This design was run with modified .lib files in place of the original ASAP7 PDK's. Gate delays, capacitances and power were changed (see the excerpt below), so these are not the results of the original ASAP7. The PDK's .lef, .gds and wire RC files are unchanged.

==> src/rtl/hazard_ctrl_pkg.sv <==
// -----------------------------------------------------------------------------
// cpu_pkg: shared types and constants for the hazard controller of the
// 5-stage pipeline (IF, ID, EX, MEM, WB).
//   fwd_sel_t    : EX operand source select (regfile / WB result / MEM ALU result)
//   halt_state_t : halt state machine encoding
//   HALT_WORD    : instruction word that triggers the halt sequence
// -----------------------------------------------------------------------------
package cpu_pkg;

  typedef enum logic [1:0] {
    FWD_RF  = 2'b00,
    FWD_WB  = 2'b01,
    FWD_MEM = 2'b10
  } fwd_sel_t;

  typedef enum logic [1:0] {
    RUN    = 2'b00,
    DRAIN  = 2'b01,
    HALTED = 2'b10
  } halt_state_t;

  localparam logic [31:0] HALT_WORD = 32'hFFFF_FFFF;

endpackage

==> src/rtl/hazard_ctrl_if.sv <==
// -----------------------------------------------------------------------------
// hazard_ctrl_if: bundle between the pipeline and the hazard controller.
//   Pipeline -> controller : instr_f, rs_d/rt_d, rs_e/rt_e, write_reg_*,
//                            reg_write_*, mem_to_reg_e, mem_access_m,
//                            branch_taken_m
//   Controller -> pipeline : stall_f/d/e/m, flush_d/e/m, fwd_a_e/fwd_b_e, halted
//   HAZARD_PERF_CNT_EN     : adds perf_stall_cnt, perf_flush_cnt, perf_cycle_cnt
// Modports: master = pipeline side, slave = hazard controller.
// -----------------------------------------------------------------------------
interface hazard_ctrl_if #(
  parameter int REG_ADDR_W = 5
);
  import cpu_pkg::*;

  logic [31:0]           instr_f;
  logic [REG_ADDR_W-1:0] rs_d, rt_d, rs_e, rt_e;
  logic [REG_ADDR_W-1:0] write_reg_e, write_reg_m, write_reg_w;
  logic                  reg_write_e, reg_write_m, reg_write_w;
  logic                  mem_to_reg_e, mem_access_m, branch_taken_m;

  logic                  stall_f, stall_d, stall_e, stall_m;
  logic                  flush_d, flush_e, flush_m;
  fwd_sel_t              fwd_a_e, fwd_b_e;
  logic                  halted;

`ifdef HAZARD_PERF_CNT_EN
  logic [31:0]           perf_stall_cnt, perf_flush_cnt, perf_cycle_cnt;

  modport master (
    output instr_f, rs_d, rt_d, rs_e, rt_e, write_reg_e, write_reg_m, write_reg_w,
           reg_write_e, reg_write_m, reg_write_w, mem_to_reg_e, mem_access_m, branch_taken_m,
    input  stall_f, stall_d, stall_e, stall_m, flush_d, flush_e, flush_m,
           fwd_a_e, fwd_b_e, halted, perf_stall_cnt, perf_flush_cnt, perf_cycle_cnt
  );
  modport slave (
    input  instr_f, rs_d, rt_d, rs_e, rt_e, write_reg_e, write_reg_m, write_reg_w,
           reg_write_e, reg_write_m, reg_write_w, mem_to_reg_e, mem_access_m, branch_taken_m,
    output stall_f, stall_d, stall_e, stall_m, flush_d, flush_e, flush_m,
           fwd_a_e, fwd_b_e, halted, perf_stall_cnt, perf_flush_cnt, perf_cycle_cnt
  );
`else
  modport master (
    output instr_f, rs_d, rt_d, rs_e, rt_e, write_reg_e, write_reg_m, write_reg_w,
           reg_write_e, reg_write_m, reg_write_w, mem_to_reg_e, mem_access_m, branch_taken_m,
    input  stall_f, stall_d, stall_e, stall_m, flush_d, flush_e, flush_m,
           fwd_a_e, fwd_b_e, halted
  );
  modport slave (
    input  instr_f, rs_d, rt_d, rs_e, rt_e, write_reg_e, write_reg_m, write_reg_w,
           reg_write_e, reg_write_m, reg_write_w, mem_to_reg_e, mem_access_m, branch_taken_m,
    output stall_f, stall_d, stall_e, stall_m, flush_d, flush_e, flush_m,
           fwd_a_e, fwd_b_e, halted
  );
`endif

endinterface

==> src/rtl/hazard_ctrl_fwd_select.sv <==
// -----------------------------------------------------------------------------
// fwd_select: combinational forwarding select for one EX source register.
//   src_i                        : EX source register index
//   write_reg_m_i, reg_write_m_i : MEM-stage destination and write enable
//   write_reg_w_i, reg_write_w_i : WB-stage destination and write enable
//   sel_o                        : FWD_MEM, FWD_WB or FWD_RF
// The MEM stage holds the younger result, so it wins when both stages match.
// Register 0 is hard-wired zero and is never forwarded.
// -----------------------------------------------------------------------------
module fwd_select
  import cpu_pkg::*;
#(
  parameter int REG_ADDR_W = 5
) (
  input  logic [REG_ADDR_W-1:0] src_i,
  input  logic [REG_ADDR_W-1:0] write_reg_m_i,
  input  logic [REG_ADDR_W-1:0] write_reg_w_i,
  input  logic                  reg_write_m_i,
  input  logic                  reg_write_w_i,
  output fwd_sel_t              sel_o
);

  always_comb begin
    sel_o = FWD_RF;
    if (reg_write_m_i && (write_reg_m_i != '0) && (write_reg_m_i == src_i)) begin
      sel_o = FWD_MEM;
    end else if (reg_write_w_i && (write_reg_w_i != '0) && (write_reg_w_i == src_i)) begin
      sel_o = FWD_WB;
    end
  end

endmodule

==> src/rtl/hazard_ctrl.sv <==
// -----------------------------------------------------------------------------
// hazard_ctrl: hazard controller for the 5-stage pipeline (branches resolve in
// MEM). Produces EX forwarding selects, load-use stalls, branch flushes, the
// multi-cycle data-memory freeze and the halt/drain sequence.
//   CLOCK, RESET : clock and synchronous active-high reset
//   hz (slave)   : pipeline hazard info in, stall/flush/forward/halted out
// Optional feature macro: HAZARD_PERF_CNT_EN (saturating perf counters).
// -----------------------------------------------------------------------------
module hazard_ctrl
  import cpu_pkg::*;
#(
  parameter int          REG_ADDR_W   = 5,
  parameter int          MEM_LAT      = 1,
  parameter int          DRAIN_CYCLES = 4,
  parameter logic [31:0] HALT_INSTR   = HALT_WORD
) (
  input  logic          CLOCK,
  input  logic          RESET,
  hazard_ctrl_if.slave  hz
);

  localparam int             MCW        = $clog2(MEM_LAT) + 1;
  localparam logic [MCW-1:0] MEM_LAST   = MCW'(MEM_LAT - 1);
  localparam int             DCW        = $clog2(DRAIN_CYCLES + 1);
  localparam logic [DCW-1:0] DRAIN_LOAD = DCW'(DRAIN_CYCLES);

  halt_state_t    state_q, state_d;
  logic [MCW-1:0] mem_cnt_q, mem_cnt_d;
  logic [DCW-1:0] drain_cnt_q, drain_cnt_d;

  fwd_sel_t fwd_a, fwd_b;
  logic     mem_stall, load_use, branch;
  logic     stall_f_c, stall_d_c, stall_e_c, stall_m_c;
  logic     flush_d_c, flush_e_c, flush_m_c, halted_c, br_flush_c;

  fwd_select #(.REG_ADDR_W(REG_ADDR_W)) u_fwd_a (
    .src_i         (hz.rs_e),
    .write_reg_m_i (hz.write_reg_m),
    .write_reg_w_i (hz.write_reg_w),
    .reg_write_m_i (hz.reg_write_m),
    .reg_write_w_i (hz.reg_write_w),
    .sel_o         (fwd_a)
  );

  fwd_select #(.REG_ADDR_W(REG_ADDR_W)) u_fwd_b (
    .src_i         (hz.rt_e),
    .write_reg_m_i (hz.write_reg_m),
    .write_reg_w_i (hz.write_reg_w),
    .reg_write_m_i (hz.reg_write_m),
    .reg_write_w_i (hz.reg_write_w),
    .sel_o         (fwd_b)
  );

  // Access in MEM stalls until the counter reaches its final cycle.
  assign mem_stall = hz.mem_access_m && (mem_cnt_q != MEM_LAST);
  assign load_use  = hz.mem_to_reg_e && hz.reg_write_e && (hz.write_reg_e != '0) &&
                     ((hz.write_reg_e == hz.rs_d) || (hz.write_reg_e == hz.rt_d));
  assign branch    = hz.branch_taken_m;

  always_comb begin
    state_d     = state_q;
    drain_cnt_d = drain_cnt_q;
    mem_cnt_d   = mem_stall ? (mem_cnt_q + MCW'(1)) : '0;
    stall_f_c   = 1'b0;
    stall_d_c   = 1'b0;
    stall_e_c   = 1'b0;
    stall_m_c   = 1'b0;
    flush_d_c   = 1'b0;
    flush_e_c   = 1'b0;
    flush_m_c   = 1'b0;
    halted_c    = 1'b0;
    br_flush_c  = 1'b0;
    unique case (state_q)
      RUN: begin
        // Priority: memory freeze, then branch flush, then load-use bubble.
        if (mem_stall) begin
          {stall_f_c, stall_d_c, stall_e_c, stall_m_c} = 4'b1111;
        end else if (branch) begin
          {flush_d_c, flush_e_c, flush_m_c} = 3'b111;
          br_flush_c = 1'b1;
        end else if (load_use) begin
          stall_f_c = 1'b1;
          stall_d_c = 1'b1;
          flush_e_c = 1'b1;
        end
        if ((hz.instr_f == HALT_INSTR) && !stall_f_c && !branch) begin
          state_d     = DRAIN;
          drain_cnt_d = DRAIN_LOAD;
        end
      end
      DRAIN: begin
        // PC frozen on the halt word; IF/ID refilled with bubbles.
        stall_f_c = 1'b1;
        flush_d_c = 1'b1;
        if (mem_stall) begin
          {stall_d_c, stall_e_c, stall_m_c} = 3'b111;
        end else if (branch) begin
          // Halt word was fetched down a mispredicted path: resume.
          {flush_e_c, flush_m_c} = 2'b11;
          br_flush_c = 1'b1;
          state_d    = RUN;
        end else begin
          if (drain_cnt_q == DCW'(1)) begin
            state_d = HALTED;
          end
          drain_cnt_d = drain_cnt_q - DCW'(1);
        end
      end
      HALTED: begin
        halted_c = 1'b1;
        {stall_f_c, stall_d_c, stall_e_c, stall_m_c} = 4'b1111;
      end
      default: state_d = RUN;
    endcase
  end

  always_ff @(posedge CLOCK) begin
    if (RESET) begin
      state_q     <= RUN;
      mem_cnt_q   <= '0;
      drain_cnt_q <= '0;
    end else begin
      state_q     <= state_d;
      mem_cnt_q   <= mem_cnt_d;
      drain_cnt_q <= drain_cnt_d;
    end
  end

  // Outputs forced low while reset is asserted so the pipeline sees no
  // spurious stall/flush/forward from stale inputs.
  assign hz.stall_f = stall_f_c && !RESET;
  assign hz.stall_d = stall_d_c && !RESET;
  assign hz.stall_e = stall_e_c && !RESET;
  assign hz.stall_m = stall_m_c && !RESET;
  assign hz.flush_d = flush_d_c && !RESET;
  assign hz.flush_e = flush_e_c && !RESET;
  assign hz.flush_m = flush_m_c && !RESET;
  assign hz.halted  = halted_c  && !RESET;
  assign hz.fwd_a_e = RESET ? FWD_RF : fwd_a;
  assign hz.fwd_b_e = RESET ? FWD_RF : fwd_b;

`ifdef HAZARD_PERF_CNT_EN
  logic [31:0] perf_stall_q, perf_flush_q, perf_cycle_q;

  always_ff @(posedge CLOCK) begin
    if (RESET) begin
      perf_stall_q <= '0;
      perf_flush_q <= '0;
      perf_cycle_q <= '0;
    end else begin
      if ((state_q == RUN) && stall_f_c && (perf_stall_q != '1)) begin
        perf_stall_q <= perf_stall_q + 32'd1;
      end
      if (br_flush_c && (perf_flush_q != '1)) begin
        perf_flush_q <= perf_flush_q + 32'd1;
      end
      if ((state_q != HALTED) && (perf_cycle_q != '1)) begin
        perf_cycle_q <= perf_cycle_q + 32'd1;
      end
    end
  end

  assign hz.perf_stall_cnt = perf_stall_q;
  assign hz.perf_flush_cnt = perf_flush_q;
  assign hz.perf_cycle_cnt = perf_cycle_q;
`endif

endmodule

==> src/flat_wrapper.sv <==
// flat-port wrapper written by rule: the top's interface ports become plain ports
module hazard_ctrl_flat import cpu_pkg::*;
#(
  parameter int          REG_ADDR_W   = 5,
  parameter int          MEM_LAT      = 1,
  parameter int          DRAIN_CYCLES = 4,
  parameter logic [31:0] HALT_INSTR   = HALT_WORD
)
  (CLOCK, RESET, hz_instr_f, hz_rs_d, hz_rt_d, hz_rs_e, hz_rt_e, hz_write_reg_e, hz_write_reg_m, hz_write_reg_w, hz_reg_write_e, hz_reg_write_m, hz_reg_write_w, hz_mem_to_reg_e, hz_mem_access_m, hz_branch_taken_m, hz_stall_f, hz_stall_d, hz_stall_e, hz_stall_m, hz_flush_d, hz_flush_e, hz_flush_m, hz_fwd_a_e, hz_fwd_b_e, hz_halted);
  hazard_ctrl_if #(.REG_ADDR_W(REG_ADDR_W)) hz_i ();
  input  logic CLOCK;
  input  logic RESET;
  input wire logic [$bits(hz_i.instr_f)-1:0] hz_instr_f;
  input wire logic [$bits(hz_i.rs_d)-1:0] hz_rs_d;
  input wire logic [$bits(hz_i.rt_d)-1:0] hz_rt_d;
  input wire logic [$bits(hz_i.rs_e)-1:0] hz_rs_e;
  input wire logic [$bits(hz_i.rt_e)-1:0] hz_rt_e;
  input wire logic [$bits(hz_i.write_reg_e)-1:0] hz_write_reg_e;
  input wire logic [$bits(hz_i.write_reg_m)-1:0] hz_write_reg_m;
  input wire logic [$bits(hz_i.write_reg_w)-1:0] hz_write_reg_w;
  input wire logic [$bits(hz_i.reg_write_e)-1:0] hz_reg_write_e;
  input wire logic [$bits(hz_i.reg_write_m)-1:0] hz_reg_write_m;
  input wire logic [$bits(hz_i.reg_write_w)-1:0] hz_reg_write_w;
  input wire logic [$bits(hz_i.mem_to_reg_e)-1:0] hz_mem_to_reg_e;
  input wire logic [$bits(hz_i.mem_access_m)-1:0] hz_mem_access_m;
  input wire logic [$bits(hz_i.branch_taken_m)-1:0] hz_branch_taken_m;
  output wire logic [$bits(hz_i.stall_f)-1:0] hz_stall_f;
  output wire logic [$bits(hz_i.stall_d)-1:0] hz_stall_d;
  output wire logic [$bits(hz_i.stall_e)-1:0] hz_stall_e;
  output wire logic [$bits(hz_i.stall_m)-1:0] hz_stall_m;
  output wire logic [$bits(hz_i.flush_d)-1:0] hz_flush_d;
  output wire logic [$bits(hz_i.flush_e)-1:0] hz_flush_e;
  output wire logic [$bits(hz_i.flush_m)-1:0] hz_flush_m;
  output wire logic [$bits(hz_i.fwd_a_e)-1:0] hz_fwd_a_e;
  output wire logic [$bits(hz_i.fwd_b_e)-1:0] hz_fwd_b_e;
  output wire logic [$bits(hz_i.halted)-1:0] hz_halted;
  assign hz_i.instr_f = hz_instr_f;
  assign hz_i.rs_d = hz_rs_d;
  assign hz_i.rt_d = hz_rt_d;
  assign hz_i.rs_e = hz_rs_e;
  assign hz_i.rt_e = hz_rt_e;
  assign hz_i.write_reg_e = hz_write_reg_e;
  assign hz_i.write_reg_m = hz_write_reg_m;
  assign hz_i.write_reg_w = hz_write_reg_w;
  assign hz_i.reg_write_e = hz_reg_write_e;
  assign hz_i.reg_write_m = hz_reg_write_m;
  assign hz_i.reg_write_w = hz_reg_write_w;
  assign hz_i.mem_to_reg_e = hz_mem_to_reg_e;
  assign hz_i.mem_access_m = hz_mem_access_m;
  assign hz_i.branch_taken_m = hz_branch_taken_m;
  assign hz_stall_f = hz_i.stall_f;
  assign hz_stall_d = hz_i.stall_d;
  assign hz_stall_e = hz_i.stall_e;
  assign hz_stall_m = hz_i.stall_m;
  assign hz_flush_d = hz_i.flush_d;
  assign hz_flush_e = hz_i.flush_e;
  assign hz_flush_m = hz_i.flush_m;
  assign hz_fwd_a_e = hz_i.fwd_a_e;
  assign hz_fwd_b_e = hz_i.fwd_b_e;
  assign hz_halted = hz_i.halted;
  hazard_ctrl #(.REG_ADDR_W(REG_ADDR_W), .MEM_LAT(MEM_LAT), .DRAIN_CYCLES(DRAIN_CYCLES), .HALT_INSTR(HALT_INSTR)) u_core (.CLOCK(CLOCK), .RESET(RESET), .hz(hz_i));
endmodule
==> config.mk <==
export PLATFORM = asap7
export DESIGN_NAME = hazard_ctrl_flat
export DESIGN_NICKNAME = d
export VERILOG_FILES = /design/src/rtl/hazard_ctrl_pkg.sv /design/src/rtl/hazard_ctrl_if.sv /design/src/rtl/hazard_ctrl_fwd_select.sv /design/src/rtl/hazard_ctrl.sv /design/src/flat_wrapper.sv
export SDC_FILE = /design/constraint.sdc
export NUM_CORES = 1
export LEC_CHECK = 0
export BUFFER_PORTS_ARGS = -buffer_cell BUFx2_ASAP7_75t_R
export CORE_MARGIN = 0.5
export CORE_UTILIZATION = 38
export CORNER = WC
export CTS_CLUSTER_SIZE = 28
export DETAILED_ROUTE_END_ITERATION = 16
export PLACE_DENSITY = 0.78
export SYNTH_ARGS = -nofsm -noshare
export SYNTH_HDL_FRONTEND = slang
export SYNTH_SLANG_ARGS = --single-unit
export WC_NLDM_LIB_FILES = /design/modified/asap7sc7p5t_AO_RVT_SS_nldm_211120.lib /design/modified/asap7sc7p5t_INVBUF_RVT_SS_nldm_220122.lib /design/modified/asap7sc7p5t_OA_RVT_SS_nldm_211120.lib /design/modified/asap7sc7p5t_SIMPLE_RVT_SS_nldm_211120.lib /design/modified/asap7sc7p5t_SEQ_RVT_SS_nldm_220123.lib
==> constraint.sdc <==
# times in ps, capacitances in fF
create_clock -name CLOCK -period 490 [get_ports CLOCK]
set_input_delay 147 -clock CLOCK [delete_from_list [all_inputs] [get_ports CLOCK]]
set_output_delay 147 -clock CLOCK [all_outputs]
set_load 2 [all_outputs]
==> asap7_excerpts/config.mk <==
# Some lines of asap7/config.mk
# A value set with ?= is a default, which the design's own settings replace.
export DONT_USE_CELLS          = *x1p*_ASAP7* *xp*_ASAP7*
export DONT_USE_CELLS          += SDF* ICG*
export PLACE_DENSITY ?= 0.60
export MIN_ROUTING_LAYER       ?= M2
export MIN_CLK_ROUTING_LAYER   ?= M4
export MAX_ROUTING_LAYER       ?= M7
==> asap7_excerpts/tech.lef <==
# Some lines of asap7/lef/asap7_tech_1x_201209.lef
LAYER M1
  TYPE ROUTING ;
  DIRECTION VERTICAL ;
  PITCH 0.036 ;
  WIDTH 0.018 ;
END M1
LAYER M2
  TYPE ROUTING ;
  DIRECTION HORIZONTAL ;
  WIDTH 0.018 ;
  PITCH 0.045 0.036 ;
END M2
LAYER M3
  TYPE ROUTING ;
  DIRECTION VERTICAL ;
  PITCH 0.036 ;
  WIDTH 0.018 ;
END M3
LAYER M4
  TYPE ROUTING ;
  DIRECTION HORIZONTAL ;
  PITCH 0.048 ;
  WIDTH 0.024 ;
END M4
LAYER M5
  TYPE ROUTING ;
  DIRECTION VERTICAL ;
  PITCH 0.048 ;
  WIDTH 0.024 ;
END M5
LAYER M6
  TYPE ROUTING ;
  DIRECTION HORIZONTAL ;
  PITCH 0.064 ;
  WIDTH 0.032 ;
END M6
LAYER M7
  TYPE ROUTING ;
  DIRECTION VERTICAL ;
  PITCH 0.064 ;
  WIDTH 0.032 ;
  TYPE ROUTING ;
  DIRECTION VERTICAL ;
END M7
# Some lines of asap7/lef/asap7sc7p5t_28_R_1x_220121a.lef
SITE asap7sc7p5t
  CLASS CORE ;
  SIZE 0.054 BY 0.270 ;
END asap7sc7p5t
==> asap7_excerpts/setRC.tcl <==
# Some lines of asap7/setRC.tcl
# Resistance in kohm and capacitance in fF, per um of wire. Final timing uses extracted values instead.
set_layer_rc -layer M2 -resistance 4.62311E-02 -capacitance 1.84542E-01
set_layer_rc -layer M3 -resistance 3.63251E-02 -capacitance 1.53955E-01
set_layer_rc -layer M4 -resistance 2.03083E-02 -capacitance 1.89434E-01
set_layer_rc -layer M5 -resistance 1.93005E-02 -capacitance 1.71593E-01
set_layer_rc -layer M6 -resistance 1.18619E-02 -capacitance 1.76146E-01
set_layer_rc -layer M7 -resistance 1.25311E-02 -capacitance 1.47030E-01
set_wire_rc -signal -resistance 3.23151E-02 -capacitance 1.73323E-01
set_wire_rc -clock -resistance 5.13971E-02 -capacitance 1.44549E-01
==> asap7_excerpts/modified/cells.lib <==
/* modified .lib (not the original values) */
/* An excerpt, not the whole library; the values are the modified ones that the flow read. It holds,
   for a selection of cell families, the type with the most total area after synthesis of the first
   run. Some cells of the worst setup path after layout of the first run are included. Delay tables
   are given for some arcs of that path, cut to the rows and columns near its slews and loads. Where
   several tables fit an arc's edges, the slowest sets its delay; tables that set no delay on this
   path are left out. The other tables are samples, cut to their first index points. All files have
   the units and conditions of the first. Everything else is left out. */
/* /design/modified/asap7sc7p5t_AO_RVT_SS_nldm_211120.lib (modified) */
library (asap7sc7p5t_AO_RVT_SS_nldm_211120) {
  delay_model : table_lookup;
  capacitive_load_unit (1,ff);
  leakage_power_unit : "1pW";
  time_unit : "1ps";
  voltage_unit : "1V";
  nom_voltage : 0.63;
  lu_table_template (delay_template_7x7_x1) {
    variable_1 : input_net_transition;
    variable_2 : total_output_net_capacitance;
  }
  cell (AO21x1_ASAP7_75t_R) {
    area : 0.08748;
    leakage_power () {
      value : 1212.63;
    }
    pin (Y) {
      direction : output;
      function : "(A1 * A2) + (B)";
    }
    pin (A1) {
      direction : input;
      capacitance : 0.519651;
    }
    pin (A2) {
      direction : input;
      capacitance : 0.533535;
    }
    pin (B) {
      direction : input;
      capacitance : 0.534432;
    }
  }
  cell (AO21x2_ASAP7_75t_R) {
    area : 0.10206;
    pin (Y) {
      direction : output;
      function : "(A1 * A2) + (B)";
      timing () {
        related_pin : "A2";
        timing_sense : positive_unate;
        timing_type : combinational;
        cell_fall (delay_template_7x7_x1) {
          index_1 ("10, 20");
          index_2 ("1.44, 2.88");
          values ( \
            "37.8284, 43.2103", \
            "40.6175, 46.0151" \
          );
        }
      }
    }
    pin (A1) {
      direction : input;
      capacitance : 0.520103;
    }
    pin (A2) {
      direction : input;
      capacitance : 0.534983;
    }
    pin (B) {
      direction : input;
      capacitance : 0.535591;
    }
  }
}
/* /design/modified/asap7sc7p5t_INVBUF_RVT_SS_nldm_220122.lib (modified) */
library (asap7sc7p5t_INVBUF_RVT_SS_nldm_211120) {
  lu_table_template (delay_template_7x7_x1) {
    variable_1 : input_net_transition;
    variable_2 : total_output_net_capacitance;
  }
  cell (BUFx12f_ASAP7_75t_R) {
    area : 0.26244;
    pin (Y) {
      direction : output;
      function : "A";
      timing () {
        related_pin : "A";
        timing_sense : positive_unate;
        timing_type : combinational;
        cell_fall (delay_template_7x7_x1) {
          index_1 ("5, 10");
          index_2 ("5.76, 11.52");
          values ( \
            "20.138, 23.1056", \
            "21.6738, 24.6237" \
          );
        }
      }
    }
    pin (A) {
      direction : input;
      capacitance : 2.04524;
    }
  }
  cell (BUFx2_ASAP7_75t_R) {
    area : 0.0729;
    leakage_power () {
      value : 1980.2;
    }
    pin (Y) {
      direction : output;
      function : "A";
    }
    pin (A) {
      direction : input;
      capacitance : 0.47611;
    }
  }
  cell (INVx1_ASAP7_75t_R) {
    area : 0.04374;
    leakage_power () {
      value : 876.876;
    }
    pin (Y) {
      direction : output;
      function : "!A";
      timing () {
        related_pin : "A";
        timing_sense : negative_unate;
        timing_type : combinational;
        cell_rise (delay_template_7x7_x1) {
          index_1 ("5, 10, 20");
          index_2 ("0.72, 1.44, 2.88");
          values ( \
            "7.65074, 11.2599, 18.3866", \
            "9.01323, 12.6473, 19.7821", \
            "11.7117, 15.4222, 22.573" \
          );
        }
      }
    }
    pin (A) {
      direction : input;
      capacitance : 0.572978;
    }
  }
}
/* /design/modified/asap7sc7p5t_OA_RVT_SS_nldm_211120.lib (modified) */
library (asap7sc7p5t_OA_RVT_SS_nldm_211120) {
  lu_table_template (delay_template_7x7_x1) {
    variable_1 : input_net_transition;
    variable_2 : total_output_net_capacitance;
  }
  cell (OA21x2_ASAP7_75t_R) {
    area : 0.10206;
    leakage_power () {
      value : 2745.25;
    }
    pin (Y) {
      direction : output;
      function : "(A1 * B) + (A2 * B)";
      timing () {
        related_pin : "A1";
        timing_sense : positive_unate;
        timing_type : combinational;
        cell_rise (delay_template_7x7_x1) {
          index_1 ("5, 10, 20");
          index_2 ("1.44, 2.88");
          values ( \
            "21.4401, 25.5596", \
            "22.5272, 26.6524", \
            "24.9783, 29.0839" \
          );
        }
      }
    }
    pin (A1) {
      direction : input;
      capacitance : 0.533525;
    }
    pin (A2) {
      direction : input;
      capacitance : 0.564641;
    }
    pin (B) {
      direction : input;
      capacitance : 0.552872;
    }
  }
}
/* /design/modified/asap7sc7p5t_SIMPLE_RVT_SS_nldm_211120.lib (modified) */
library (asap7sc7p5t_SIMPLE_RVT_SS_nldm_211120) {
  lu_table_template (delay_template_7x7_x1) {
    variable_1 : input_net_transition;
    variable_2 : total_output_net_capacitance;
  }
  power_lut_template (power_template_7x7_x1) {
    variable_1 : input_transition_time;
    variable_2 : total_output_net_capacitance;
  }
  cell (AND3x1_ASAP7_75t_R) {
    area : 0.08748;
    pin (Y) {
      direction : output;
      function : "(A * B * C)";
      timing () {
        related_pin : "A";
        timing_sense : positive_unate;
        timing_type : combinational;
        cell_fall (delay_template_7x7_x1) {
          index_1 ("10, 20");
          index_2 ("0.72, 1.44, 2.88");
          values ( \
            "21.7037, 25.521, 32.6441", \
            "25.0618, 28.974, 36.1157" \
          );
        }
      }
    }
    pin (A) {
      direction : input;
      capacitance : 0.510261;
    }
    pin (B) {
      direction : input;
      capacitance : 0.475354;
    }
    pin (C) {
      direction : input;
      capacitance : 0.474619;
    }
  }
  cell (AND4x1_ASAP7_75t_R) {
    area : 0.10206;
    leakage_power () {
      value : 1328.06;
    }
    pin (Y) {
      direction : output;
      function : "(A * B * C * D)";
      internal_power () {
        related_pin : "D";
        rise_power (power_template_7x7_x1) {
          index_1 ("5, 10");
          index_2 ("0.72, 1.44, 2.88");
          values ( \
            "0.0909412, 0.0934581, 0.0967342", \
            "0.0888899, 0.0911696, 0.0945002" \
          );
        }
      }
    }
    pin (A) {
      direction : input;
      capacitance : 0.514347;
    }
    pin (B) {
      direction : input;
      capacitance : 0.475175;
    }
    pin (C) {
      direction : input;
      capacitance : 0.471797;
    }
    pin (D) {
      direction : input;
      capacitance : 0.489627;
    }
  }
  cell (NAND2x1_ASAP7_75t_R) {
    area : 0.08748;
    leakage_power () {
      value : 836.318;
    }
    pin (Y) {
      direction : output;
      function : "(!A) + (!B)";
      timing () {
        related_pin : "A";
        timing_sense : negative_unate;
        timing_type : combinational;
        cell_rise (delay_template_7x7_x1) {
          index_1 ("5, 10");
          index_2 ("0.72, 1.44");
          values ( \
            "10.4164, 13.7193", \
            "11.5605, 14.8918" \
          );
        }
      }
    }
    pin (A) {
      direction : input;
      capacitance : 0.943397;
    }
    pin (B) {
      direction : input;
      capacitance : 0.942933;
    }
  }
  cell (NOR2x1_ASAP7_75t_R) {
    area : 0.08748;
    leakage_power () {
      value : 1230.8;
    }
    pin (Y) {
      direction : output;
      function : "(!A * !B)";
      timing () {
        related_pin : "B";
        timing_sense : negative_unate;
        timing_type : combinational;
        cell_rise (delay_template_7x7_x1) {
          index_1 ("10, 20");
          index_2 ("0.72, 1.44");
          values ( \
            "13.4956, 18.2622", \
            "16.5138, 21.2471" \
          );
        }
      }
    }
    pin (A) {
      direction : input;
      capacitance : 0.968411;
    }
    pin (B) {
      direction : input;
      capacitance : 0.984324;
    }
  }
  cell (OR5x1_ASAP7_75t_R) {
    area : 0.11664;
    leakage_power () {
      value : 1065.01;
    }
    pin (Y) {
      direction : output;
      function : "(A) + (B) + (C) + (D) + (E)";
      timing () {
        related_pin : "E";
        timing_sense : positive_unate;
        timing_type : combinational;
        cell_fall (delay_template_7x7_x1) {
          index_1 ("5, 10, 20");
          index_2 ("0.72, 1.44, 2.88");
          values ( \
            "64.2817, 70.7344, 80.9212", \
            "65.3398, 71.7953, 81.9864", \
            "67.0792, 73.5232, 83.6935" \
          );
        }
      }
    }
    pin (A) {
      direction : input;
      capacitance : 0.449244;
    }
    pin (B) {
      direction : input;
      capacitance : 0.404307;
    }
    pin (C) {
      direction : input;
      capacitance : 0.40287;
    }
    pin (D) {
      direction : input;
      capacitance : 0.404061;
    }
    pin (E) {
      direction : input;
      capacitance : 0.438653;
    }
  }
  cell (TIELOx1_ASAP7_75t_R) {
    area : 0.04374;
    leakage_power () {
      value : 1.10829;
    }
    pin (L) {
      direction : output;
      function : "0";
    }
  }
  cell (XOR2x2_ASAP7_75t_R) {
    area : 0.16038;
    leakage_power () {
      value : 4180.24;
    }
    pin (Y) {
      direction : output;
      function : "(A * !B) + (!A * B)";
      timing () {
        related_pin : "B";
        timing_sense : positive_unate;
        timing_type : combinational;
        when : "!A";
        cell_fall (delay_template_7x7_x1) {
          index_1 ("5, 10");
          index_2 ("1.44, 2.88, 5.76");
          values ( \
            "32.4552, 36.9575, 44.2497", \
            "33.542, 38.051, 45.3398" \
          );
        }
      }
      internal_power () {
        related_pin : "B";
        when : "!A";
        rise_power (power_template_7x7_x1) {
          index_1 ("5, 10");
          index_2 ("1.44, 2.88");
          values ( \
            "0.225413, 0.232308", \
            "0.224029, 0.230646" \
          );
        }
      }
    }
    pin (A) {
      direction : input;
      capacitance : 0.576133;
    }
    pin (B) {
      direction : input;
      capacitance : 0.612786;
    }
  }
}
/* /design/modified/asap7sc7p5t_SEQ_RVT_SS_nldm_220123.lib (modified) */
library (asap7sc7p5t_SEQ_RVT_SS_nldm_220123) {
  lu_table_template (delay_template_7x7) {
    variable_1 : input_net_transition;
    variable_2 : total_output_net_capacitance;
  }
  power_lut_template (passive_power_template_7x1) {
    variable_1 : input_transition_time;
  }
  cell (DFFHQNx1_ASAP7_75t_R) {
    area : 0.2916;
    leakage_power () {
      value : 4061.23;
    }
    pin (QN) {
      direction : output;
      function : "IQN";
      timing () {
        related_pin : "CLK";
        timing_sense : non_unate;
        timing_type : rising_edge;
        cell_rise (delay_template_7x7) {
          index_1 ("5, 10, 20");
          index_2 ("0.72, 1.44, 2.88");
          values ( \
            "44.0918, 48.9822, 56.99", \
            "45.2483, 50.1354, 58.1469", \
            "47.6036, 52.4876, 60.4961" \
          );
        }
      }
    }
    pin (CLK) {
      direction : input;
      capacitance : 0.460037;
      internal_power () {
        when : "(!D * !QN)";
        fall_power (passive_power_template_7x1) {
          index_1 ("5, 10, 20");
          values ( \
            "0.482893, 0.480643, 0.476259" \
          );
        }
      }
    }
    pin (D) {
      direction : input;
      capacitance : 0.540468;
    }
    ff (IQN,IQNN) {
      clocked_on : "CLK";
      next_state : "!D";
    }
  }
}
(results with the modified .lib)
======== After elaboration in Yosys (flattened, before gate mapping) ========
Index checks and enable logic that the tools add are counted.
W data, S select, Z words.
storage, ports and cells
  word-level logic and storage cells ...... 85
  output and inout port bits .............. 12
  register bits ........................... 6
operators by class
  add/sub/neg operators ................... 2
  muxes and demuxes ....................... 31
  eq/ne operators ......................... 14
  bitwise gates (word level) .............. 2
  reductions and logical operators ........ 33
operators by type and width
  kind                    number
  $eq A32 B32 Y1 const B  1
  $eq A5 B5 Y1            6
  $logic_and A1 B1 Y1     19
  $mux W2                 8
  $reduce_bool A5 Y1      3
  $mux W1                 13
  $mux W3                 3
  $pmux W1 S2             4
  $reduce_and A4 Y1       2
  $pmux W2 S3             1
  $pmux W3 S2             1
  $reduce_or A2 Y1        3
  $ne A2 B2 Y1 const B    2
  $eq A3 B1 Y1 const B    1
  $logic_not A1 Y1        3
  $ne A3 B2 Y1 const B    1
  $pmux W1 S3             1
  $sub A3 B1 Y3 const B   1
  $eq A2 B1 Y1 const B    1
  $eq A2 B2 Y1 const B    1
  $logic_not A2 Y1        1
  $ne A2 B1 Y1 const B    1
  $not A1 Y1              2
  $reduce_bool A2 Y1      1
  2 further kinds         2

======== Longest topological paths before layout ========
Gate-level depths: netlist of the first run.
  depth after elaboration ................. 12
  mapped depth ............................ 7

======== Modules after synthesis ========
A second synthesis of the first run with hierarchy kept.
second synthesis, totals
  cell total of the unflattened synthesis .. 139
  area, all modules ....................... 16.373 um^2
by module, submodules not included
  module       sequential area each (um^2)  times used  cells each  area each (um^2)
  hazard_ctrl  1.750                        1           97          10.891
  fwd_select   0.000                        2           21          2.741

======== Least setup slack after synthesis of the first run ========
No wires, ideal clock.
  path kind ............................... input-to-output
  start ................................... input port hz_rs_d[1]
  end ..................................... output port hz_stall_f
  arrival ................................. 383.6 ps
  buffers on the path ..................... 0
  stages .................................. 6
  setup slack ............................. -40.6 ps
  cell sequence ........................... XOR2x2 -> OR5x1 -> AO211x2 -> AO21x2 -> AND3x1 -> NOR2x1
between the ends
  longest elaborated chain between the ends .. 9
RTL lines
  element              line                text
  start, declared      flat_wrapper.sv:14  input wire logic [$bits(hz_i.rs_d)-1:0] hz_rs_d;
  $eq A5 B5 Y1         hazard_ctrl.sv:57   ((hz.write_reg_e == hz.rs_d) || (hz.write_reg_e == hz.rt_d));
  $logic_or A1 B1 Y1   hazard_ctrl.sv:57
  $logic_and A1 B1 Y1  hazard_ctrl.sv:56   assign load_use = hz.mem_to_reg_e && hz.reg_write_e && (hz.write_reg_e != '0) &&
  $mux W1              hazard_ctrl.sv:81   end else if (load_use) begin
  $mux W1              hazard_ctrl.sv:78   end else if (branch) begin
  $mux W1              hazard_ctrl.sv:76   if (mem_stall) begin
  $mux W1              hazard_ctrl.sv:73   unique case (state_q)
  $pmux W1 S2          hazard_ctrl.sv:73
  $logic_and A1 B1 Y1  hazard_ctrl.sv:131  assign hz.stall_f = stall_f_c && !RESET;
  end, declared        flat_wrapper.sv:27  output wire logic [$bits(hz_i.stall_f)-1:0] hz_stall_f;
No other way between the ends. The select of a mux whose other input is x is not followed.

======== Worst setup path after layout of the first run ========
  start ................................... input port hz_write_reg_e[0]
  end ..................................... output port hz_stall_f
between the ends
  longest elaborated chain between the ends .. 9
RTL lines
  element                                                           line                                  text
  start, declared                                                   flat_wrapper.sv:18                    input wire logic [$bits(hz_i.write_reg_e)-1:0] hz_write_reg_e;
  $eq A5 B5 Y1 / $reduce_bool A5 Y1 (equally long branches)         hazard_ctrl.sv:57, hazard_ctrl.sv:56
  $logic_or A1 B1 Y1 / $logic_and A1 B1 Y1 (equally long branches)  hazard_ctrl.sv:57, hazard_ctrl.sv:56
  $logic_and A1 B1 Y1 *                                             hazard_ctrl.sv:56
  $mux W1 *                                                         hazard_ctrl.sv:81
  $mux W1 *                                                         hazard_ctrl.sv:78
  $mux W1 *                                                         hazard_ctrl.sv:76
  $mux W1 *                                                         hazard_ctrl.sv:73
  $pmux W1 S2 *                                                     hazard_ctrl.sv:73
  $logic_and A1 B1 Y1 *                                             hazard_ctrl.sv:131
Every way passes the cells marked *; elsewhere a longest branch is shown, timed or not. The select of a mux whose other input is x is not followed.

======== Cells and area after synthesis of the first run, for the excerpt's cell types ========
cells by type
  library cell                   number  area (um^2)
  XOR2x2                         20      3.208
  DFFHQNx1                       6       1.750
  AND4x1                         14      1.429
  AND3x1                         9       0.787
  NAND2x1                        7       0.612
  OR5x1                          5       0.583
  AO21x1                         5       0.437
  NOR2x1                         5       0.437
  INVx1                          8       0.350
  OA21x2                         3       0.306
  BUFx2                          4       0.292
  AO21x2                         1       0.102
  TIELOx1                        1       0.044
  types not in the excerpt (13)  32      4.272
  total                          120     14.609

======== Cell delays on the worst setup path of the routed design of the first run ========
Loads are pin plus wire capacitance. Wire resistance can move a delay away from a plain table lookup.
start of the path
  path kind ............................... input-to-output
  arrival at the input port ............... 147.0 ps
arcs
  library cell  timing arc  transitions  input wire delay (ps)  input slew (ps)  fanout  load (fF)  cell delay (ps)  output arrival (ps)
  BUFx12f       A->Y        fall->fall   0.1                    0.3              3       1.89       16.7             163.8
  XOR2x2        B->Y        fall->fall   0.2                    7.9              1       0.79       31.0             195.0
  OR5x1         E->Y        fall->fall   0.1                    12.4             2       1.52       72.8             267.8
  AO211x2       A1->Y       fall->fall   0.1                    31.9             2       1.38       42.1             310.0
  AO21x2        A2->Y       fall->fall   0.1                    16.8             2       1.23       38.9             349.1
  AND3x1        A->Y        fall->fall   0.1                    17.0             1       1.10       26.1             375.3
  NOR2x1        B->Y        fall->rise   0.1                    16.0             1       0.62       14.6             390.0
  BUFx3         A->Y        rise->rise   0.0                    20.3             1       2.07       24.5             414.5
at the end point
  arrival ................................. 414.6 ps
  data required time ...................... 343.0 ps
  setup slack ............................. -71.6 ps

(results with the modified .lib)
==> results.yml, run 1 <==
routing:
  firstDrtPassIters: 2
  wl_m3_um: 187
  wl_um: 395
  wl_per_cell_um: 1.468
  route.layer.m2.wl_um: 133
  wl_m4_um: 38
  drc_errors: 0
  drt_iter0_drc: 26
  via_count: 1577
  routed_via_density: 5.862
  ant_nets: 0
global_routing:
  grt_pass1_wl_um: 620
  grt_pass1_vias: 1653
  grt_max_degree: 10
  track_usage_pct: 9.539
  overflow: 0
sta:
  layout_setup_ws_ps: -71.63
  finalCritPeriodShare_pct: 114.6
  setup_viol: 6
  slew_viol_final: 0
  rsz0062_at_grt: "yes"
  max_slew.worst_pin.slew_ps: 57.54
  relSlewSlack_pct: 82.02
  fmax_mhz: 1781
  finClkSkew_ps: 3.176
  hold_viol: 0
  fin_crit_ps: 561.6
  tns_ps: -175.6
  hold_ws_ps: 72.15
synthesis:
  synthTopCellsByArea: "XOR2x2 22%, DFFHQNx1 12%, XNOR2x2 11%"
  yosysSeqAreaShare_pct: 11.98
  synth.cell_area_um2: 14.61
  ys_types: 26
  syn-mean-instance-area_um2: 0.1217
  yosys_warnings: 1
  synth_top_area_share_pct: 21.96
  syn-num-nets: 195
  syn_inst: 120
  ys_seq_elements: 6
  yosys.area.top_type: "XOR2x2"
final_layout:
  final_nets: 302
  area_growth_pct: 78.35
  n_antenna_cell: 0
  layout_commonest_cell: "BUFx2"
  drive_above_1_share_pct: 67.11
  layout_common_cells: "62 x BUFx2, 30 x BUFx3, 20 x XOR2x2, 14 x AND4x1, 10 x XNOR2x2"
clocking:
  cts-root-buf: "BUFx2"
  clockBufferDepth: 2
  clkSinkCount: 6
  cts_tree: "done"
  cts_buffers: 3
  cts_hold_buf: 0
  cts_max_level: 1
  clk_latency_ps: 44
  path_clk_slew_ps: 19
setup_path:
  critPathKind: "input port to primary output"
  startpoint_type: "input port"
  crit_required_ps: 343
  critPathArrivalTime_ps: 415
  cp-end-kind: "primary output"
  crit_fanout: 3
  r2r-start: "u_core.state_q[1]"
  critPathLaunch: "hz_write_reg_e[0]"
floorplan:
  rows: 22
  num_io_pins: 87
  core_um2: 36.57
  die_h_um: 7.200
  initial_core_util_pct: 39.95
  die_area_um2: 51.84
  die-width_um: 7.200
min_path:
  hold_path_class: "flip-flop to flip-flop"
  worstHoldStart: "u_core.drain_cnt_q[2]"
power:
  p_leak_nw: 371.1
  ir_drop_mv: 0.8877
  power_switching_w: 0.00001239
  power_density_nw_per_um2: 2318
  p_total_w: 0.00006039
  pwr-share-comb_pct: 61.9
  switching_share_pct: 20.51
  power_frac_seq_pct: 20.5
  p_clk_share_pct: 17.6
  power.internal_w: 0.00004763
placed_design:
  finalWeightedCongestion: 0.5494
  io_buffers: 86
  dpl.hpwl_um: 340.7
run_status:
  violations: "setup timing"
  outcome: "finished, violations left"
job:
  cap_viol_max_count: 0
[critical path: stages]
cell and delay [ps]:
BUFx12f 17, XOR2x2 31, OR5x1 73, AO211x2 42, AO21x2 39, AND3x1 26, NOR2x1 15, BUFx3 25
[power by group through the flow]
stage | clock network [W] | registers [W] | logic, W
6_report | 0.0000106 | 0.0000124 | 0.0000374
3_5_place_dp | 0 | 0.0000127 | 0.0000322
4_1_cts | 0.0000107 | 0.0000124 | 0.0000361
5_1_grt | 0.0000110 | 0.0000124 | 0.0000384
2_1_floorplan | 0 | 0.0000127 | 0.0000166
3_3_place_gp | 0 | 0.0000127 | 0.0000319
[sequential cells by signal, indices dropped and copies added, names as in the netlist]
| register | flops |
|---|---|
| u_core.mem_cnt_q | 1 |
| u_core.drain_cnt_q | 3 |
| u_core.state_q | 2 |
[cells in the mapped netlist]
master    instances
XOR2x2           20
OA21x2            3
AO21x1            5
OR3x1             4
AO211x2           1
OAI21x1           1
AND3x1            9
INVx1             8
AO32x1            1
XNOR2x2          10
BUFx2             4
AND2x2            3
NAND3x1           1
AO31x2            1
NOR3x1            1
AO21x2            1
NAND2x1           7
DFFHQNx1          6
OR5x1             5
NOR2x1            5
AND5x1            3
TIELOx1           1
OR4x1             3
AND4x1           14
AOI21x1           2
AND2x4            1
[routing by layer]
metal  track usage, %  vias up  share of wire, %
M5              5.458        0               9.1
M3              19.45      138                47
M1                  -      648                 -
M2              18.87      738                34
M7                  0        -                 0
M4              2.819       53               9.6
M6                  0        0                 0
[logic make-up after synthesis]
family / synth area share (%)
buffers and inverters: 4.391
flip-flops: 11.98
AO/OA/AOI/OAI: 12.18
AND/OR/NAND/NOR: 38.22
XOR/XNOR: 32.93
other: 0.2994
[worst paths after layout]
check | to | slack (ps) | cells past startpoint
max | hz_stall_f | -72 | 8
min | u_core.drain_cnt_q[2] | 72 | 2
max reg2reg | u_core.state_q[0] | 180 | 8
min reg2reg | u_core.drain_cnt_q[2] | 72 | 2
[what timing repair did]
item | in CTS | in global routing
setup buffers | 1 | 0
gates resized for setup | 55 | 11
pin swaps | 21 | 14
endpoints found under the setup margin | 7 | 7
gates cloned | 0 | 0
hold endpoints to repair | 0 | 0
[final cells by class]
type,count,area (um^2)
multi-input combinational,101,12.23
fill,204,10.51
timing repair buffer,106,10.16
sequential,6,1.750
tap,44,1.283
inverter,8,0.3645
clock buffer,3,0.2187
tie,1,0.04374
[through the flow]
stage / worst slack [ps] / cells / area, um^2 / util, %
after floorplan: -40.59 / 120 / 14.70 / -
after global placement: -80.58 / 265 / 23.61 / 64.55
after detailed placement: -84.48 / 265 / 23.61 / 64.55
after CTS: -71.96 / 269 / 25.52 / 69.78
after global routing: -78.72 / 269 / 26.05 / 71.25
final: -71.63 / 269 / 26.05 / 71.25
(Power assumes the default switching activity.)
==> run 2: changes to the inputs <==
--- a/config.mk
+++ b/config.mk
@@ -13,2 +13,3 @@
 export DETAILED_ROUTE_END_ITERATION = 16
+export GPL_ROUTABILITY_DRIVEN = 0
 export PLACE_DENSITY = 0.78
==> constraint.sdc (replaced) <==
# times in ps, capacitances in fF
create_clock -name CLOCK -period 490 [get_ports CLOCK]
set_input_delay 73.5 -clock CLOCK [delete_from_list [all_inputs] [get_ports CLOCK]]
set_output_delay 73.5 -clock CLOCK [all_outputs]
set_load 2 [all_outputs]
(results with the modified .lib)
==> results.yml, run 2 (synthesis gave the netlist of run 1 again) <==
power:
  p_leak_nw: 275.8
  power_density_nw_per_um2: 2335
  p_total_w: 0.00005157
  ir_drop_mv: 0.5710
final_layout:
  largest_register_ff_count: 3
  drive_above_1_share_pct: 62.93
  layout_common_cells: "89 x BUFx2, 20 x XOR2x2, 14 x AND4x1, 10 x XNOR2x2, 9 x AND3x1"
  seqCellArea_um2: 1.750
  multiInputGateArea_um2: 12.17
  n_antenna_cell: 0
  final_area_um2: 22.09
  top_regs: "u_core.drain_cnt_q x3, u_core.state_q x2, u_core.mem_cnt_q x1"
  final_nets: 282
  layout_commonest_cell: "BUFx2"
  regMostFlops: "u_core.drain_cnt_q"
  n_fill_cell: 216
  area_growth_pct: 51.20
routing:
  wl_per_cell_um: 1.353
  drc_errors: 0
  firstDrtPassIters: 2
  routed_via_density: 5.803
  wl_um: 337
  via_count: 1445
  drt_iter0_drc: 15
  ant_nets: 0
setup_path:
  cp.depth: 8
  reg2reg_to: "u_core.drain_cnt_q[0]"
  critPathKind: "input port to primary output"
  path_common_cell: "BUFx2"
  critPathLaunch: "hz_write_reg_e[2]"
  cpPeakStageDelay_ps: 73
  r2r-start: "u_core.state_q[0]"
  ff2ff_setup_slack_ps: 179
  cpMaxStageDelayCell: "OR5x1"
  crit_required_ps: 417
  path_delay_family: "simple AND/OR/NAND/NOR gates"
  crit_fanout: 4
  cp-end-kind: "primary output"
  critPathCapture: "hz_stall_f"
  critPathArrivalTime_ps: 362
  reg2reg_depth: 6
  cp_cell_sequence: "BUFx2, XOR2x2, OR5x1, AO211x2, AO21x2, AND3x1, NOR2x1, BUFx2"
  path_buf_inv: 2
  startpoint_type: "input port"
clocking:
  cts-root-buf: "BUFx2"
  cts_resized: 0
  cts_tree: "done"
  clk_latency_ps: 44
  postCtsSetupBuffers: 0
  cts_hold_buf: 0
  cts_buffers: 3
  clockBufferDepth: 2
  path_clk_slew_ps: 17
  cts_max_level: 1
  clkSinkCount: 6
floorplan:
  core_um2: 36.57
  num_io_pins: 87
  die_h_um: 7.200
  rows: 22
  die_area_um2: 51.84
  die-width_um: 7.200
  initial_core_util_pct: 39.95
placed_design:
  io_buffers: 86
  dpl.hpwl_um: 313.1
  place_area_um2: 21.87
min_path:
  hold_path_class: "flip-flop to flip-flop"
sta:
  rsz0062_at_grt: "no"
  max_slew.worst_pin.slew_ps: 78.09
  hold_viol: 0
  fmax_mhz: 2297
  finalCritPeriodShare_pct: 88.84
  finClkSkew_ps: 1.837
  relSlewSlack_pct: 75.60
  setup_viol: 0
  fin_crit_ps: 435.3
  slew_viol_final: 0
  hold_ws_ps: 71.66
  tns_ps: 0
job:
  cap_viol_max_count: 0
run_status:
  outcome: "finished, final reports clean"
global_routing:
  grt_pass1_wl_um: 550
  grt_max_degree: 11
  overflow: 0
  grt_pass1_vias: 1506
  track_usage_pct: 8.422
-- run 2: power by group --
group	internal [W]	total [W]	switching (W)
combinational	0.0000211	0.0000287	0.00000737
sequential	0.0000123	0.0000124	0.0000000274
clock	0.00000639	0.0000105	0.00000407
-- run 2: per-stage QoR --
step,cells,utilization [%],worst slack [ps]
3_5_place_dp,246,59.81,55.03
6_report,249,60.41,54.66
2_1_floorplan,120,-,106.4
4_1_cts,249,60.41,55.24
5_1_grt,249,60.41,46.11
3_3_place_gp,246,59.81,57.77
-- run 2: tightest hold or removal path: stages (launching register included) --
cell	delay (ps)
DFFHQNx1	50
INVx1	10
OA21x2	24
-- run 2: worst min path at each step --
stage | startpoint | end | slack [ps] | cells after the start
finish | u_core.drain_cnt_q[2] | u_core.drain_cnt_q[2] | 72 | 2
global route | RESET | u_core.drain_cnt_q[1] | 73 | 2
CTS | u_core.drain_cnt_q[2] | u_core.drain_cnt_q[2] | 72 | 2
detailed placement | u_core.drain_cnt_q[2] | u_core.drain_cnt_q[2] | 72 | 2
global placement | u_core.drain_cnt_q[2] | u_core.drain_cnt_q[2] | 71 | 2
floorplan | u_core.drain_cnt_q[2] | u_core.drain_cnt_q[2] | 69 | 2
-- run 2: cell type report --
class | count | area share, %
inverters | 8 | 1.584
tie cells | 1 | 0.1980
multi-input cells | 101 | 55.12
repair buffers | 86 | 28.38
clock buffers | 3 | 0.9901
flip-flops and latches | 6 | 7.921
well taps | 44 | 5.809
-- run 2: per-layer routing --
metal  wire length, um  GRT usage, %  vias to the layer above  share of wire (%)
M7                   0             0                        -                  0
M6                   0             0                        0                  0
M5                  41         6.074                        0                 12
M4                  27         1.824                       71                8.0
M3                 147         15.26                      117                 44
M2                 121         18.43                      649                 36
M1                   -             -                      608                  -
==> run 3: changes to the inputs <==
ABC_AREA = 1   (was default)
CORE_UTILIZATION = 42   (was 38)
(results with the modified .lib)
==> results.yml, run 3 <==
global_routing:
  overflow: 0
  track_usage_pct: 7.281
  grt_pass1_vias: 1662
  grt_max_degree: 10
  grt_pass1_wl_um: 586
clocking:
  cts_buffers: 3
  clkSinkCount: 6
  cts_resized: 0
  path_clk_slew_ps: 16
  clockBufferDepth: 2
  cts_max_level: 1
  clk_latency_ps: 42
  cts_hold_buf: 0
  cts-root-buf: "BUFx2"
  postCtsSetupBuffers: 0
  cts_tree: "done"
floorplan:
  num_io_pins: 87
  initial_core_util_pct: 43.24
  core_um2: 46.29
  die-width_um: 7.903
  die_area_um2: 62.46
  die_h_um: 7.903
  rows: 25
final_layout:
  layout_common_cells: "89 x BUFx2, 47 x NAND2x1, 32 x INVx1, 13 x XOR2x2"
  final_area_um2: 27.53
  area_growth_pct: 37.51
  drive_above_1_share_pct: 48.00
  regMostFlops: "u_core.drain_cnt_q"
  top_regs: "u_core.drain_cnt_q x3, u_core.state_q x2, u_core.mem_cnt_q x1"
  layout_commonest_cell: "BUFx2"
  largest_register_ff_count: 3
  n_antenna_cell: 0
  final_core_util_pct: 59.46
  n_fill_cell: 289
  final_nets: 352
synthesis:
  synthArstFlopShare_pct: 0
  synth.cell_area_um2: 20.02
  yosysSeqAreaShare_pct: 8.740
  syn_inst: 190
  synth_most_common_cell: "NAND2x1"
  syn-mean-instance-area_um2: 0.1054
  synthTopCellsByArea: "NAND2x1 21%, XOR2x2 10%, DFFHQNx1 8.7%"
  synth_top_area_share_pct: 20.54
  yosys.area.top_type: "NAND2x1"
  yosys_warnings: 1
  syn-num-nets: 265
  ys.flop_type: "DFFHQNx1"
  ys_seq_elements: 6
  ys_types: 28
  synth_common_cells: "47 x NAND2x1, 32 x INVx1, 13 x XOR2x2"
power:
  p_leak_nw: 337.8
  power_density_nw_per_um2: 2128
  p_total_w: 0.00005858
  ir_drop_mv: 0.5184
setup_path:
  cp-end-kind: "primary output"
  critPathKind: "input port to primary output"
  startpoint_type: "input port"
  crit_fanout: 4
  crit_required_ps: 417
  critPathArrivalTime_ps: 283
sta:
  fmax_mhz: 2804
  hold_viol: 0
  layout_setup_ws_ps: 133.4
  rsz0062_at_grt: "no"
  relSlewSlack_pct: 76.07
  setup_viol: 0
  max_slew.worst_pin.slew_ps: 76.57
  tns_ps: 0
  fin_crit_ps: 356.6
  finClkSkew_ps: 1.770
  slew_viol_final: 0
  finalCritPeriodShare_pct: 72.78
routing:
  ant_nets: 0
  drt_iter0_drc: 3
  wl_um: 351
  routed_via_density: 5.058
  drc_errors: 0
  via_count: 1644
  wl_per_cell_um: 1.080
  firstDrtPassIters: 3
run_status:
  outcome: "finished, final reports clean"
placed_design:
  io_buffers: 86
  dpl.hpwl_um: 342.6
  place_ws_ps: 133.4
  place_area_um2: 27.31
min_path:
  hold_path_class: "flip-flop to flip-flop"
job:
  cap_viol_max_count: 0
[run 3: cell types whose count changed after synthesis, moves of 5 or more]
cell     delta
AND3x1      -8
AND4x1     -14
INVx1      +24
INVx2       +9
NAND2x1    +40
NAND3x1     +8
OAI21x1     +8
OR3x1       +5
XNOR2x1     +9
XOR2x2      -7
[run 3: metrics by stage]
step,hold WS (ps),std cells
3_3_place_gp,75.11,322
5_1_grt,78.10,325
2_1_floorplan,71.86,190
4_1_cts,75.52,325
6_report,75.00,325
3_5_place_dp,75.33,322
[run 3: path summary, 6_finish.rpt]
path	start	to	slack, ps	cells past startpoint
worst max-delay path	hz_write_reg_w[3]	hz_fwd_b_e[0]	133	8
worst min-delay path	u_core.drain_cnt_q[2]	u_core.drain_cnt_q[2]	75	3
worst max register to register	u_core.state_q[1]	u_core.drain_cnt_q[2]	223	10
worst min register to register	u_core.drain_cnt_q[2]	u_core.drain_cnt_q[2]	75	3
[run 3: cell type report]
| class | instances | area (um^2) | area share [%] |
|---|---|---|---|
| tap | 50 | 1.458 | 5.297 |
| multi-input combinational | 136 | 15.70 | 57.04 |
| inverter | 43 | 2.085 | 7.574 |
| timing repair buffer | 86 | 6.269 | 22.78 |
| tie | 1 | 0.04374 | 0.1589 |
| sequential | 6 | 1.750 | 6.356 |
| clock buffer | 3 | 0.2187 | 0.7945 |
[run 3: layer usage]
layer	share of wire [%]	track usage, %	vias to the layer above	wire, um
M7	0	0	-	0
M6	0	0	0	0
M5	6.0	1.823	0	21
M4	14	3.621	33	49
M3	45	14.55	118	157
M2	35	15.22	760	122
M1	-	-	733	-
[run 3: where the power goes]
group | switching [W] | internal [W]
sequential | 0.000000246 | 0.0000127
clock | 0.00000365 | 0.00000638
combinational | 0.0000127 | 0.0000226
[run 3: cell families after synthesis]
group,share of synthesized area [%]
xor gates and xnor gates,23.89
and+or+nand+nor,43.63
AOI/OAI and AO/OA,10.92
buffers and inverters,12.60
DFF,8.740
other,0.2185
[run 3: worst max-delay path: stages]
cell,delay [ps]
BUFx2,27
OR2x2,34
AO21x1,30
OR5x1,65
INVx1,14
NAND2x1,8
INVx1,8
BUFx2,24
